### src/rtl/alu_pkg.sv
// ----------------------------------------------------------------------------
// alu_pkg
// Shared definitions for the ALU sequencing controller:
//   - state_e     : controller FSM states
//   - SHIFT_BIT, ARITH_BIT, DIR_BIT : bit positions inside the 5-bit select code
//   - FLAG_NEG, FLAG_CARRY, FLAG_ZERO : bit indices inside out_flags
//   - CNT_W       : width of the settle / shift down-counters
// ----------------------------------------------------------------------------
package alu_pkg;

    typedef enum logic [1:0] {
        ST_IDLE  = 2'd0,
        ST_DRIVE = 2'd1,
        ST_CAPT  = 2'd2,
        ST_HOLD  = 2'd3
    } state_e;

    localparam int SHIFT_BIT = 4;
    localparam int ARITH_BIT = 3;
    localparam int DIR_BIT   = 0;   // 1 = shift left

    localparam int FLAG_NEG   = 2;
    localparam int FLAG_CARRY = 1;
    localparam int FLAG_ZERO  = 0;

    // Wide enough for SETTLE-1 (SETTLE <= 15) and a 4-bit shift count.
    localparam int CNT_W = 4;

endpackage : alu_pkg

### src/rtl/alu_settle_cnt.sv
// ----------------------------------------------------------------------------
// alu_settle_cnt
// Loadable down-counter with a zero flag. Load has priority over decrement;
// decrementing stops at zero.
//   clk, rst_n   : clock, synchronous active-low reset (clears count)
//   load_i       : load load_val_i this cycle
//   load_val_i   : value to load
//   dec_i        : decrement by one (ignored when already zero)
//   cnt_o        : current count
//   zero_o       : count == 0
// ----------------------------------------------------------------------------
module alu_settle_cnt
    import alu_pkg::*;
(
    input  logic             clk,
    input  logic             rst_n,
    input  logic             load_i,
    input  logic [CNT_W-1:0] load_val_i,
    input  logic             dec_i,
    output logic [CNT_W-1:0] cnt_o,
    output logic             zero_o
);

    logic [CNT_W-1:0] cnt_q;

    // NOTE: reset is sampled inside the clocked block, so it only takes effect on a rising edge.
    always_ff @(posedge clk) begin
        if (!rst_n) begin
            cnt_q <= '0;
        end else if (load_i) begin
            cnt_q <= load_val_i;
        end else if (dec_i && !zero_o) begin
            cnt_q <= cnt_q - CNT_W'(1);
        end
    end

    assign cnt_o  = cnt_q;
    assign zero_o = (cnt_q == '0);

endmodule : alu_settle_cnt

### src/rtl/alu_seq_ctrl.sv
// ----------------------------------------------------------------------------
// alu_seq_ctrl
// Sequences a combinational ALU that needs SETTLE cycles after its inputs
// change. Accepts one request at a time, drives the ALU through registered
// alu_* outputs, waits for settling, captures the result, and iterates
// single-bit shifts in_shamt times by feeding alu_y back into alu_a.
//
// Ports
//   clk, rst_n            : clock, synchronous active-low reset
//   in_valid / in_ready   : request handshake (in_ready only in IDLE)
//   in_sel, in_a, in_b,
//   in_cin, in_shamt      : request fields
//   alu_sel, alu_a,
//   alu_b, alu_cin        : registered drive to the external ALU
//   alu_y, alu_cout       : external ALU result
//   out_valid / out_ready : result handshake (out_valid only in HOLD)
//   out_y, out_flags      : registered result and {neg, carry, zero}
// ----------------------------------------------------------------------------
module alu_seq_ctrl
    import alu_pkg::*;
#(
    parameter int WIDTH  = 16,
    parameter int SETTLE = 2
) (
    input  logic             clk,
    input  logic             rst_n,
    input  logic             in_valid,
    output logic             in_ready,
    input  logic [4:0]       in_sel,
    input  logic [WIDTH-1:0] in_a,
    input  logic [WIDTH-1:0] in_b,
    input  logic             in_cin,
    input  logic [3:0]       in_shamt,
    output logic [4:0]       alu_sel,
    output logic [WIDTH-1:0] alu_a,
    output logic [WIDTH-1:0] alu_b,
    output logic             alu_cin,
    input  logic [WIDTH-1:0] alu_y,
    input  logic             alu_cout,
    output logic             out_valid,
    input  logic             out_ready,
    output logic [WIDTH-1:0] out_y,
    output logic [2:0]       out_flags
);

    localparam logic [CNT_W-1:0] SETTLE_LOAD = CNT_W'(SETTLE - 1);

    state_e           state_q;
    logic             in_ready_q;
    logic             out_valid_q;
    logic [WIDTH-1:0] out_y_q;
    logic [2:0]       out_flags_q;
    logic [4:0]       alu_sel_q;
    logic [WIDTH-1:0] alu_a_q;
    logic [WIDTH-1:0] alu_b_q;
    logic             alu_cin_q;

    logic [CNT_W-1:0] settle_cnt, shift_cnt;
    logic             settle_zero, shift_zero;
    logic             accept, zero_shift, shift_last, reload;
    logic             settle_load, settle_dec, shift_dec;
    logic             shift_out_bit;

    function automatic logic [2:0] make_flags(input logic [WIDTH-1:0] y, input logic c);
        logic [2:0] f;
        f             = '0;
        f[FLAG_NEG]   = y[WIDTH-1];
        f[FLAG_CARRY] = c;
        f[FLAG_ZERO]  = (y == '0);
        return f;
    endfunction

    assign accept     = in_valid && in_ready_q;
    assign zero_shift = in_sel[SHIFT_BIT] && (in_shamt == '0);
    // Counter still holds the pre-decrement value in CAPT, so 1 means this is the last pass.
    assign shift_last = (shift_cnt == CNT_W'(1));
    assign reload     = (state_q == ST_CAPT) && alu_sel_q[SHIFT_BIT] && !shift_last;

    assign settle_load = (accept && !zero_shift) || reload;
    assign settle_dec  = (state_q == ST_DRIVE) && (settle_cnt != '0);
    assign shift_dec   = (state_q == ST_CAPT) && alu_sel_q[SHIFT_BIT] && !shift_zero;

    // The bit that falls off the end of the current single-step shift.
    assign shift_out_bit = alu_sel_q[DIR_BIT] ? alu_a_q[WIDTH-1] : alu_a_q[0];

    alu_settle_cnt u_settle_cnt (
        .clk        (clk),
        .rst_n      (rst_n),
        .load_i     (settle_load),
        .load_val_i (SETTLE_LOAD),
        .dec_i      (settle_dec),
        .cnt_o      (settle_cnt),
        .zero_o     (settle_zero)
    );

    alu_settle_cnt u_shift_cnt (
        .clk        (clk),
        .rst_n      (rst_n),
        .load_i     (accept),
        .load_val_i (in_shamt),
        .dec_i      (shift_dec),
        .cnt_o      (shift_cnt),
        .zero_o     (shift_zero)
    );

    // NOTE: all state here is written with <= so every register samples pre-edge values.
    always_ff @(posedge clk) begin
        if (!rst_n) begin
            state_q     <= ST_IDLE;
            in_ready_q  <= 1'b1;
            out_valid_q <= 1'b0;
            out_y_q     <= '0;
            out_flags_q <= '0;
            alu_sel_q   <= '0;
            alu_a_q     <= '0;
            alu_b_q     <= '0;
            alu_cin_q   <= 1'b0;
        end else begin
            case (state_q)
                ST_IDLE: begin
                    if (accept) begin
                        in_ready_q <= 1'b0;
                        if (zero_shift) begin
                            // Nothing to shift: result is the operand, ALU drive untouched.
                            out_y_q     <= in_a;
                            out_flags_q <= make_flags(in_a, 1'b0);
                            out_valid_q <= 1'b1;
                            state_q     <= ST_HOLD;
                        end else begin
                            alu_sel_q <= in_sel;
                            alu_a_q   <= in_a;
                            alu_b_q   <= in_b;
                            alu_cin_q <= in_cin;
                            state_q   <= ST_DRIVE;
                        end
                    end
                end
                ST_DRIVE: begin
                    if (settle_zero) begin
                        state_q <= ST_CAPT;
                    end
                end
                ST_CAPT: begin
                    if (!alu_sel_q[SHIFT_BIT]) begin
                        out_y_q     <= alu_y;
                        out_flags_q <= make_flags(alu_y, alu_cout);
                        out_valid_q <= 1'b1;
                        state_q     <= ST_HOLD;
                    end else if (!shift_last) begin
                        alu_a_q <= alu_y;
                        state_q <= ST_DRIVE;
                    end else begin
                        out_y_q     <= alu_y;
                        out_flags_q <= make_flags(alu_y, shift_out_bit);
                        out_valid_q <= 1'b1;
                        state_q     <= ST_HOLD;
                    end
                end
                ST_HOLD: begin
                    if (out_ready) begin
                        out_valid_q <= 1'b0;
                        in_ready_q  <= 1'b1;
                        state_q     <= ST_IDLE;
                    end
                end
                default: state_q <= ST_IDLE;
            endcase
        end
    end

    assign in_ready  = in_ready_q;
    assign out_valid = out_valid_q;
    assign out_y     = out_y_q;
    assign out_flags = out_flags_q;
    assign alu_sel   = alu_sel_q;
    assign alu_a     = alu_a_q;
    assign alu_b     = alu_b_q;
    assign alu_cin   = alu_cin_q;

endmodule : alu_seq_ctrl
### config.mk
export PLATFORM = asap7
export DESIGN_NAME = alu_seq_ctrl
export DESIGN_NICKNAME = d
export VERILOG_FILES = /design/src/rtl/alu_pkg.sv /design/src/rtl/alu_settle_cnt.sv /design/src/rtl/alu_seq_ctrl.sv
export SDC_FILE = /design/constraint.sdc
export NUM_CORES = 1
export LEC_CHECK = 0
export BUFFER_PORTS_ARGS = -buffer_cell BUFx2_ASAP7_75t_R
export CORE_ASPECT_RATIO = 1.75
export CORE_MARGIN = 1
export CORE_UTILIZATION = 58
export CORNER = WC
export DETAILED_ROUTE_END_ITERATION = 10
export PLACE_DENSITY = 0.85
export SLEW_MARGIN = 20
export SYNTH_ARGS = -nofsm -noshare
export SYNTH_HDL_FRONTEND = slang
export SYNTH_HIERARCHICAL = 1
export SYNTH_MINIMUM_KEEP_SIZE = 0
export SYNTH_SLANG_ARGS = --single-unit
### constraint.sdc
# times in ps, capacitances in fF
create_clock -name clk -period 1240 [get_ports clk]
set_input_delay 186 -clock clk [delete_from_list [all_inputs] [get_ports clk]]
set_output_delay 186 -clock clk [all_outputs]
set_load 3 [all_outputs]
==> run_results.csv, run 1 <==
group,metric,value,unit
run_status,outcome,"completed",
pwr,power.switching,0.0000499,W
yosys,synth-seq-cells,68,
place,dp_hpwl,867,µm
place,numPortBuffers,121,
clock_tree,clkTransAtPathRegs,32,ps
timing,worst-slew-pin-transition,233,ps
pwr,powerDensity,2530,mW/mm²
timing,hold_viol_final,0,
clock_tree,cts_setup_buffers,0,
floorplanning,die_area,140,µm²
yosys,synth_area,55.3,µm²
clock_tree,clkSinkCount,68,
yosys,synth.distinct_cells,29,
worst_hold_path,hold_path_class,"flip-flop to flip-flop",
yosys,avgSynthCellArea,0.119,µm²
timing,fin_crit_sh,43.0,%
pwr,p_seq_share,41.7,%
grt,globalRouteOverflowTotal,0,
floorplanning,die_h,14.9,µm
timing,timing.fmax,1880,MHz
clock_tree,cts_buffers,9,
worst_setup_path,endpoint_kind,"flip-flop",
yosys,synth.top_cell.area_share,35.9,%
grt,grt_pass1_wl,1760,µm
cells_and_area,area_growth,12.6,%
drt,dr_wl_m3,598,µm
pwr,power_frac_clock,25.3,%
drt,drc,0,
drt,drt_iter0_drc,97,
cells_and_area,drive_above_1_share,44.7,%
drt,wl_m2,362,µm
cells_and_area,seq_area,19.8,µm²
drt,drt-total-wl,1130,µm
clock_tree,htreeDepth,3,
worst_setup_path,worstSetupStartpointType,"primary input",
place,gp_congestion,0.563,
floorplanning,num_io_pins,122,
floorplanning,dieWidth,9.38,µm
drt,dr_total_vias,4070,
timing,fin_skew,6.74,ps
cells_and_area,final_cell_mix,"BUFx2, INVx1, DFFHQNx1, OA211x2, AO21x1",
yosys,syn_inst,464,
worst_setup_path,path_delay_family,"simple AND/OR/NAND/NOR gates",
worst_setup_path,critical_path_required,1309,ps
drt,vias_per_cell,6.50,
drt,drt_pass1_iterations,4,
cells_and_area,final_common_cell,"BUFx2",
timing,min_period,533,ps
pwr,internal_power,0.000107,W
pwr,max-vdd-ir-drop,0.624,mV
timing,relSlewSlack,27.1,%
cells_and_area,diodes,0,
grt,grt_pass1_vias,3944,
cells_and_area,fin_nets,590,
yosys,yosys.area.top_type,"DFFHQNx1",
timing,slew_viol_final,0,
grt,grt_use_total,9.79,%
pwr,comb_power_share,32.9,%
worst_setup_path,path_cells,"BUFx2, OR4x1, OA211x2, NAND2x1, BUFx6f, BUFx6f, OA211x2",
cells_and_area,n_fill_cell,512,
worst_setup_path,criticalPathCategory,"primary input to flip-flop",
worst_setup_path,critPathSlowestCell,"OA211x2",
yosys,yosys_warnings,34,
worst_setup_path,worstPathMaxFanout,25,
yosys,netlist_top_cells_area,"DFFHQNx1, OA211x2, AO21x1",
clock_tree,cts_root_buf,"BUFx4",
floorplanning,floorplan.rows,47,
worst_setup_path,cp.buffers_inverters,3,
floorplanning,coreArea,93.2,µm²
grt,grt_max_degree,49,
timing,setup_violations,0,
timing,hold_ws,101,ps
pwr,swShare,31.7,%
timing,rsz0062_at_grt,"false",
drt,wl_per_cell,1.81,µm
clock_tree,clk_latency,92,ps
drt,ant_nets,0,
timing,fin_tns_setup,0,ps
clock_tree,cts_hold_buf,0,
clock_tree,cts_tree,"built",
clock_tree,cts_buffer_depth,2,
worst_setup_path,slowest_delay,103,ps
pwr,finalPower,0.000158,W
cells_and_area,multi_input_area,24.4,µm²
pwr,leakage,799,nW
floorplanning,start_util,59.3,%
job,drv_cap,0,
drt,wl_m4,103,µm
clock_tree,cts-resized-gates,0,
worst_setup_path,crit_arrival,602,ps
yosys,yosysSeqAreaShare,35.9,%
final timing paths:
path / from / endpoint / slack, ps / cells past startpoint
hold reg to reg: out_valid / out_valid / 101 / 2
hold / removal: out_valid / out_valid / 101 / 2
setup reg to reg: state_q[0] / u_shift_cnt/cnt_o[2] / 720 / 7
setup / recovery: in_shamt[1] / alu_b[6] / 707 / 7
metrics by stage:
stage	worst slack (ps)	cell area, µm²	util, %	std cells
2_1_floorplan	655	55.3	-	466
3_3_place_gp	566	59.5	63.8	604
3_5_place_dp	613	60.0	64.4	608
4_1_cts	715	62.0	66.5	624
5_1_grt	700	62.2	66.8	626
6_report	707	62.2	66.8	626
flip-flops by register name, summed over array words and instances (netlist names):
register and count:
alu_a 16, alu_b 16, out_y 16, alu_sel 5, u_settle_cnt/cnt_o 4, u_shift_cnt/cnt_o 4
out_flags 2, state_q 2, alu_cin 1, in_ready 1, out_valid 1
worst register-to-register path, delay by kind of cell, from the launching register on:
kind	cells	stage delay (ps)
compound gates	1	40
buf+inv	2	122
flops	1	120
simple gates	4	217
cells by family after synthesis:
kind of cell | after synthesis | synth area share, %
buf+inv | 155 | 19.8
other cells | 2 | 0.158
compound gates | 139 | 27.4
flops | 68 | 35.9
simple gates | 100 | 16.7
power by group through the flow:
stage	clock [W]	combinational, W	sequential (W)
6_report	0.0000400	0.0000519	0.0000658
5_1_grt	0.0000418	0.0000540	0.0000661
3_5_place_dp	0	0.0000514	0.0000678
4_1_cts	0.0000403	0.0000515	0.0000658
3_3_place_gp	0	0.0000499	0.0000677
2_1_floorplan	0	0.0000500	0.0000668
synthesized netlist by cell type:
library cell,count
OR2x2,3
AND2x2,12
AO211x2,1
AND3x4,2
BUFx2,41
OR5x1,5
NOR2x1,13
BUFx3,18
AND4x1,2
INVx2,3
AOI21x1,14
AO32x1,2
INVx1,73
AND3x1,26
OAI22x1,1
AO22x2,1
BUFx12f,1
TIEHIx1,1
TIELOx1,1
OA21x2,17
OA211x2,51
NAND2x1,27
BUFx6f,19
DFFHQNx1,68
OA31x2,3
OAI21x1,4
OR3x1,4
OR4x1,6
AO21x1,45
per-layer routing:
layer | GRT usage [%] | vias up | part of all wire (%)
M7 | 0 | - | 0
M6 | 0 | 0 | 0
M2 | 17.9 | 2083 | 32
M4 | 3.61 | 89 | 9.1
M3 | 21.2 | 275 | 53
M1 | - | 1623 | -
M5 | 4.72 | 0 | 5.8
area by class of cell:
type / count / area share [%]
timing repair buffer: 129 / 15.7
tie: 4 / 0.281
clock buffer: 12 / 2.62
tap: 94 / 4.40
inverter: 76 / 5.41
multi-input combinational: 239 / 39.2
clock inverter: 4 / 0.539
sequential: 68 / 31.9
Note: power is estimated with default switching activity, not from simulation.
==> run 2, diff against run 1 <==
--- a/config.mk
+++ b/config.mk
@@ -8,10 +8,10 @@
 export BUFFER_PORTS_ARGS = -buffer_cell BUFx2_ASAP7_75t_R
 export CORE_ASPECT_RATIO = 1.75
 export CORE_MARGIN = 1
-export CORE_UTILIZATION = 58
+export CORE_UTILIZATION = 48
 export CORNER = WC
 export DETAILED_ROUTE_END_ITERATION = 10
-export PLACE_DENSITY = 0.85
+export PLACE_DENSITY = 0.75
 export SLEW_MARGIN = 20
 export SYNTH_ARGS = -nofsm -noshare
 export SYNTH_HDL_FRONTEND = slang
==> constraint.sdc (replaced) <==
# times in ps, capacitances in fF
create_clock -name clk -period 472 [get_ports clk]
set_input_delay 70.8 -clock clk [delete_from_list [all_inputs] [get_ports clk]]
set_output_delay 70.8 -clock clk [all_outputs]
set_load 3 [all_outputs]
==> run 2 against run 1 <==
Clock power rose to 2.9 times the previous value. Global-route usage is 0.71 points lower. Largest cell class unchanged. Non-clock buffer count is 4 higher. Critical endpoint is now alu_a[13]. Die area rose by 17%. Sequential share of layout area decreased by 0.27 points. Wire length grew 6.5%.
==> run_results.csv, run 2 (synthesized netlist as in run 1, its figures left out) <==
group,metric,value,unit
place,dp_hpwl,951,µm
timing,worst_slack,49.7,ps
timing,relSlewSlack,45.6,%
worst_setup_path,path_delay_family,"compound AO/OA/AOI/OAI gates",
worst_setup_path,crit_arrival,491,ps
place,dp_slack,30.7,ps
worst_setup_path,worstPathMaxFanout,25,
grt,globalRouteOverflowTotal,0,
worst_setup_path,criticalPathCategory,"flip-flop to flip-flop",
clock_tree,cts_tree,"built",
timing,fin_skew,5.97,ps
place,gp_congestion,0.570,
place,dp_cells,624,
timing,fin_tns_setup,0,ps
floorplanning,dieWidth,10.1,µm
floorplanning,coreArea,113,µm²
timing,fin_crit_sh,89.5,%
worst_setup_path,regToRegStartpoint,"u_shift_cnt/cnt_o[2]",
timing,hold_ws,16.4,ps
cells_and_area,multi_input_area,24.4,µm²
cells_and_area,drive_above_1_share,45.0,%
grt,grt_max_degree,34,
cells_and_area,final_cells,639,
clock_tree,cts_buffer_depth,2,
cells_and_area,n_fill_cell,664,
drt,drt-total-wl,1200,µm
grt,grt_pass1_vias,3996,
timing,hold_viol_final,0,
worst_setup_path,r2r_slack,50,ps
floorplanning,floorplan.rows,52,
worst_setup_path,slowest_delay,112,ps
clock_tree,clk_latency,91,ps
cells_and_area,area_growth,13.6,%
place,numPortBuffers,121,
timing,min_period,422,ps
worst_setup_path,path_cells,"INVx1, OR2x2, OA31x2, AO22x2, NAND2x1, OA211x2",
clock_tree,htreeDepth,3,
run_status,outcome,"completed",
timing,rsz0062_at_grt,"false",
cells_and_area,final_cell_mix,"BUFx2, INVx1, DFFHQNx1, OA211x2, AO21x1",
cells_and_area,diodes,0,
clock_tree,cts-resized-gates,0,
worst_setup_path,r2r_end,"alu_a[13]",
drt,wl_per_cell,1.88,µm
pwr,leakage,802,nW
clock_tree,cts_hold_buf,0,
worst_setup_path,critical_path_required,541,ps
place,placedInstanceArea,60.6,µm²
pwr,max-vdd-ir-drop,1.91,mV
worst_setup_path,cp.buffers_inverters,1,
cells_and_area,final_common_cell,"BUFx2",
worst_setup_path,critPathSlowestCell,"DFFHQNx1",
floorplanning,start_util,48.9,%
drt,dr_total_vias,4028,
grt,grt_use_total,9.08,%
floorplanning,num_io_pins,122,
clock_tree,cts_buffers,9,
worst_setup_path,worstSetupStartpointType,"flip-flop",
cells_and_area,final_area,62.8,µm²
cells_and_area,seq_area,19.8,µm²
drt,ant_nets,0,
drt,vias_per_cell,6.30,
floorplanning,die_h,16.2,µm
cells_and_area,fin_nets,594,
timing,setup_violations,0,
drt,drc,0,
worst_hold_path,holdPathEnd,"u_shift_cnt/cnt_o[3]",
grt,grt_pass1_wl,1870,µm
timing,slew_viol_final,0,
drt,drt_pass1_iterations,2,
clock_tree,cts_setup_buffers,0,
pwr,powerDensity,6740,mW/mm²
clock_tree,clkTransAtPathRegs,32,ps
job,drv_cap,0,
floorplanning,die_area,164,µm²
drt,drt_iter0_drc,100,
clock_tree,cts_root_buf,"BUFx4",
timing,timing.fmax,2370,MHz
worst_hold_path,hold_path_class,"primary input to flip-flop",
timing,worst-slew-pin-transition,174,ps
worst_setup_path,reg2reg_depth,6,
worst_setup_path,endpoint_kind,"flip-flop",
worst_hold_path,min_path_cells,2,
clock_tree,clkSinkCount,68,
worst_hold_path,hold_start,"in_shamt[3]",
## run 2: how the worst max path moves through the flow
stage | slack [ps] | cells past startpoint | start | to
detailed placement | 31 | 6 | in_shamt[0] | alu_a[14]
finish | 50 | 6 | u_shift_cnt/cnt_o[2] | alu_a[13]
CTS | 51 | 6 | u_shift_cnt/cnt_o[2] | alu_a[2]
global route | 34 | 6 | u_shift_cnt/cnt_o[2] | alu_a[13]
floorplan | 0.9 | 9 | in_ready | u_settle_cnt/cnt_o[3]
global placement | 37 | 6 | in_shamt[0] | alu_a[13]
## run 2: cell type report
cell class	instances	share of cell area [%]
Clock inverter	1	0.116
Inverter	76	5.39
Multi-Input combinational cell	239	38.8
Timing Repair Buffer	133	15.7
Tap cell	104	4.83
Tie cell	4	0.279
Sequential cell	68	31.6
Clock buffer	14	3.32
## run 2: where the power goes
part / total [W] / switching [W] / internal [W]
logic: 0.000136 / 0.0000726 / 0.0000627
clock network: 0.000115 / 0.0000474 / 0.0000678
registers: 0.000172 / 0.00000947 / 0.000163
## run 2: metal layers
metal	track usage [%]	wire, µm	vias to the layer above
M7	0	0	-
M6	0	0	0
M5	4.42	78	0
M4	3.37	109	76
M3	19.6	626	241
M2	16.6	389	2081
M1	-	-	1630
## run 2: per-stage QoR
step / power [W] / utilization [%]
after floorplan: 0.000306 / -
after global placement: 0.000312 / 53.7
after detailed placement: 0.000314 / 53.7
after CTS: 0.000425 / 55.6
after global routing: 0.000436 / 55.6
final: 0.000423 / 55.6
==> run 3, diff against run 2 <==
--- a/config.mk
+++ b/config.mk
@@ -7,7 +7,6 @@
 export LEC_CHECK = 0
 export BUFFER_PORTS_ARGS = -buffer_cell BUFx2_ASAP7_75t_R
 export CORE_ASPECT_RATIO = 1.75
-export CORE_MARGIN = 1
 export CORE_UTILIZATION = 48
 export CORNER = WC
 export DETAILED_ROUTE_END_ITERATION = 10
==> constraint.sdc (replaced) <==
# times in ps, capacitances in fF
create_clock -name clk -period 370 [get_ports clk]
set_input_delay 55.5 -clock clk [delete_from_list [all_inputs] [get_ports clk]]
set_output_delay 55.5 -clock clk [all_outputs]
set_load 3 [all_outputs]
==> run 3 against run 2 <==
The run now ends with setup timing unresolved. Cell area grew 9.7%. Combinational power grew 51%. Hold slack lost 9.9 ps. Non-clock buffer count grew 50. Clock power grew 21%. Flip-flop and latch count is the same. Worst setup slack lost 57 ps. Clock-buffer cell count shrank 3. Register-to-register slack lost 57 ps. Critical path depth grew 2.
==> run_results.csv, run 3 (synthesized netlist as in run 1, its figures left out) <==
group,metric,value,unit
worst_setup_path,endpoint_kind,"flip-flop",
worst_setup_path,worstSetupStartpointType,"flip-flop",
drt,drc,0,
clock_tree,clkSinkCount,68,
clock_tree,clk_latency,92,ps
grt,grt_pass1_wl,1990,µm
floorplanning,floorplan.rows,52,
drt,drt-total-wl,1270,µm
grt,grt_use_m4,3.64,%
timing,fin_skew,6.09,ps
timing,fin_crit_sh,102,%
pwr,max-vdd-ir-drop,2.35,mV
cells_and_area,diodes,0,
cells_and_area,drive_above_1_share,53.9,%
job,drv_cap,0,
cells_and_area,final_cell_mix,"BUFx2, INVx1, DFFHQNx1, OA211x2, AO21x1",
clock_tree,cts_buffers,9,
grt,grt.m3_usage,21.5,%
cells_and_area,final_common_cell,"BUFx2",
floorplanning,num_io_pins,122,
timing,slew_viol_final,0,
floorplanning,dieWidth,10.1,µm
cells_and_area,area_growth,24.6,%
timing,rsz0062_at_grt,"true",
cells_and_area,n_fill_cell,612,
pwr,powerDensity,8130,mW/mm²
run_status,violations,"setup timing",
clock_tree,htreeDepth,3,
floorplanning,die_area,164,µm²
timing,worst-slew-pin-transition,88.9,ps
floorplanning,die_h,16.2,µm
grt,grt_use_total,9.62,%
pwr,finalPower,0.000560,W
drt,drt_pass1_iterations,4,
grt,grt_max_degree,24,
grt,busiest_layer,"M3",
drt,ant_nets,0,
clock_tree,cts_buffer_depth,2,
run_status,outcome,"complete, but fails checks",
worst_setup_path,criticalPathCategory,"flip-flop to flip-flop",
timing,timing.fmax,2650,MHz
place,placedInstanceArea,65.1,µm²
worst_setup_path,path_cells,"BUFx6f, INVx6, NAND2x2, OR3x1, INVx2, AND3x4, AND3x1, OA31x2",
place,dp_hpwl,1010,µm
timing,worst_slack,-7.04,ps
timing,setup_violations,21,
drt,dr_total_vias,4269,
drt,vias_per_cell,6.19,
drt,wl_per_cell,1.84,µm
cells_and_area,fin_nets,644,
worst_hold_path,hold_path_class,"primary input to flip-flop",
cells_and_area,final_area,68.8,µm²
timing,hold_viol_final,0,
place,gp_congestion,0.584,
floorplanning,coreArea,113,µm²
floorplanning,start_util,48.9,%
worst_setup_path,crit_arrival,450,ps
grt,use_m2,17.1,%
grt,globalRouteOverflowTotal,0,
worst_setup_path,worstPathMaxFanout,3,
clock_tree,cts_tree,"built",
drt,drt_iter0_drc,93,
place,numPortBuffers,121,
worst_setup_path,critPathSlowestCell,"DFFHQNx1",
timing,relSlewSlack,72.2,%
clock_tree,cts_root_buf,"BUFx4",
timing,min_period,377,ps
worst_setup_path,slowest_delay,103,ps
clock_tree,clkTransAtPathRegs,38,ps
pwr,leakage,929,nW
grt,grt_pass1_vias,4314,
worst_setup_path,critical_path_required,443,ps
## run 3: layer usage
layer | share of wire, % | wire [µm]
M2 | 31 | 393
M3 | 53 | 673
M4 | 9.6 | 122
M5 | 6.3 | 80
M6 | 0 | 0
M7 | 0 | 0
## run 3: repair_timing
| action | CTS | global route |
|---|---|---|
| setup buffers | 4 | 2 |
| pin swaps | 14 | 14 |
| resized for setup | 9 | 9 |
| endpoints found under the hold margin | 1 | 0 |
| cloned | 1 | 1 |
| hold buffers | 1 | 0 |
| setup endpoints to repair | 23 | 50 |
## run 3: power breakdown
part           internal, W  switching (W)
sequential        0.000207     0.00000887
clock            0.0000705      0.0000685
combinational    0.0000985       0.000106
total             0.000376       0.000183
## run 3: area by class of cell
type,instances,area [µm²],area share [%]
well taps,104,3.03,4.40
inverters,76,3.48,5.06
flip-flops and latches,68,19.8,28.8
multi-input cells,239,25.6,37.2
tie cells,4,0.175,0.254
clock buffers,11,1.56,2.27
repair buffers,183,14.5,21.0
clock inverters,5,0.671,0.974
## run 3: critical path: cells and delay by family (launching register included)
family | cells | cell delay, ps
buffers and inverters | 3 | 74
AO/OA/AOI/OAI | 1 | 39
AND/OR/NAND/NOR | 4 | 140
flip-flops | 1 | 103
## run 3: path summary, 6_finish.rpt
path | from | to | slack, ps | depth (start not counted)
max | state_q[1] | u_shift_cnt/cnt_o[2] | -7 | 8
min | out_ready | out_valid | 7 | 3
max reg2reg | state_q[1] | u_shift_cnt/cnt_o[2] | -7 | 8
min reg2reg | out_valid | out_valid | 105 | 2
## run 3: stage by stage
stage	setup TNS [ps]	hold slack (ps)	worst slack [ps]	utilization, %	std cells
floorplan	-1692	78.3	-55.4	-	466
global placement	-1722	100	-37.1	57.6	665
finish	-82.4	6.52	-7.04	60.9	690
detailed placement	-1974	101	-41.8	57.6	665
CTS	-45.2	3.62	-6.60	60.4	687
global route	-255	0.886	-15.6	60.9	690
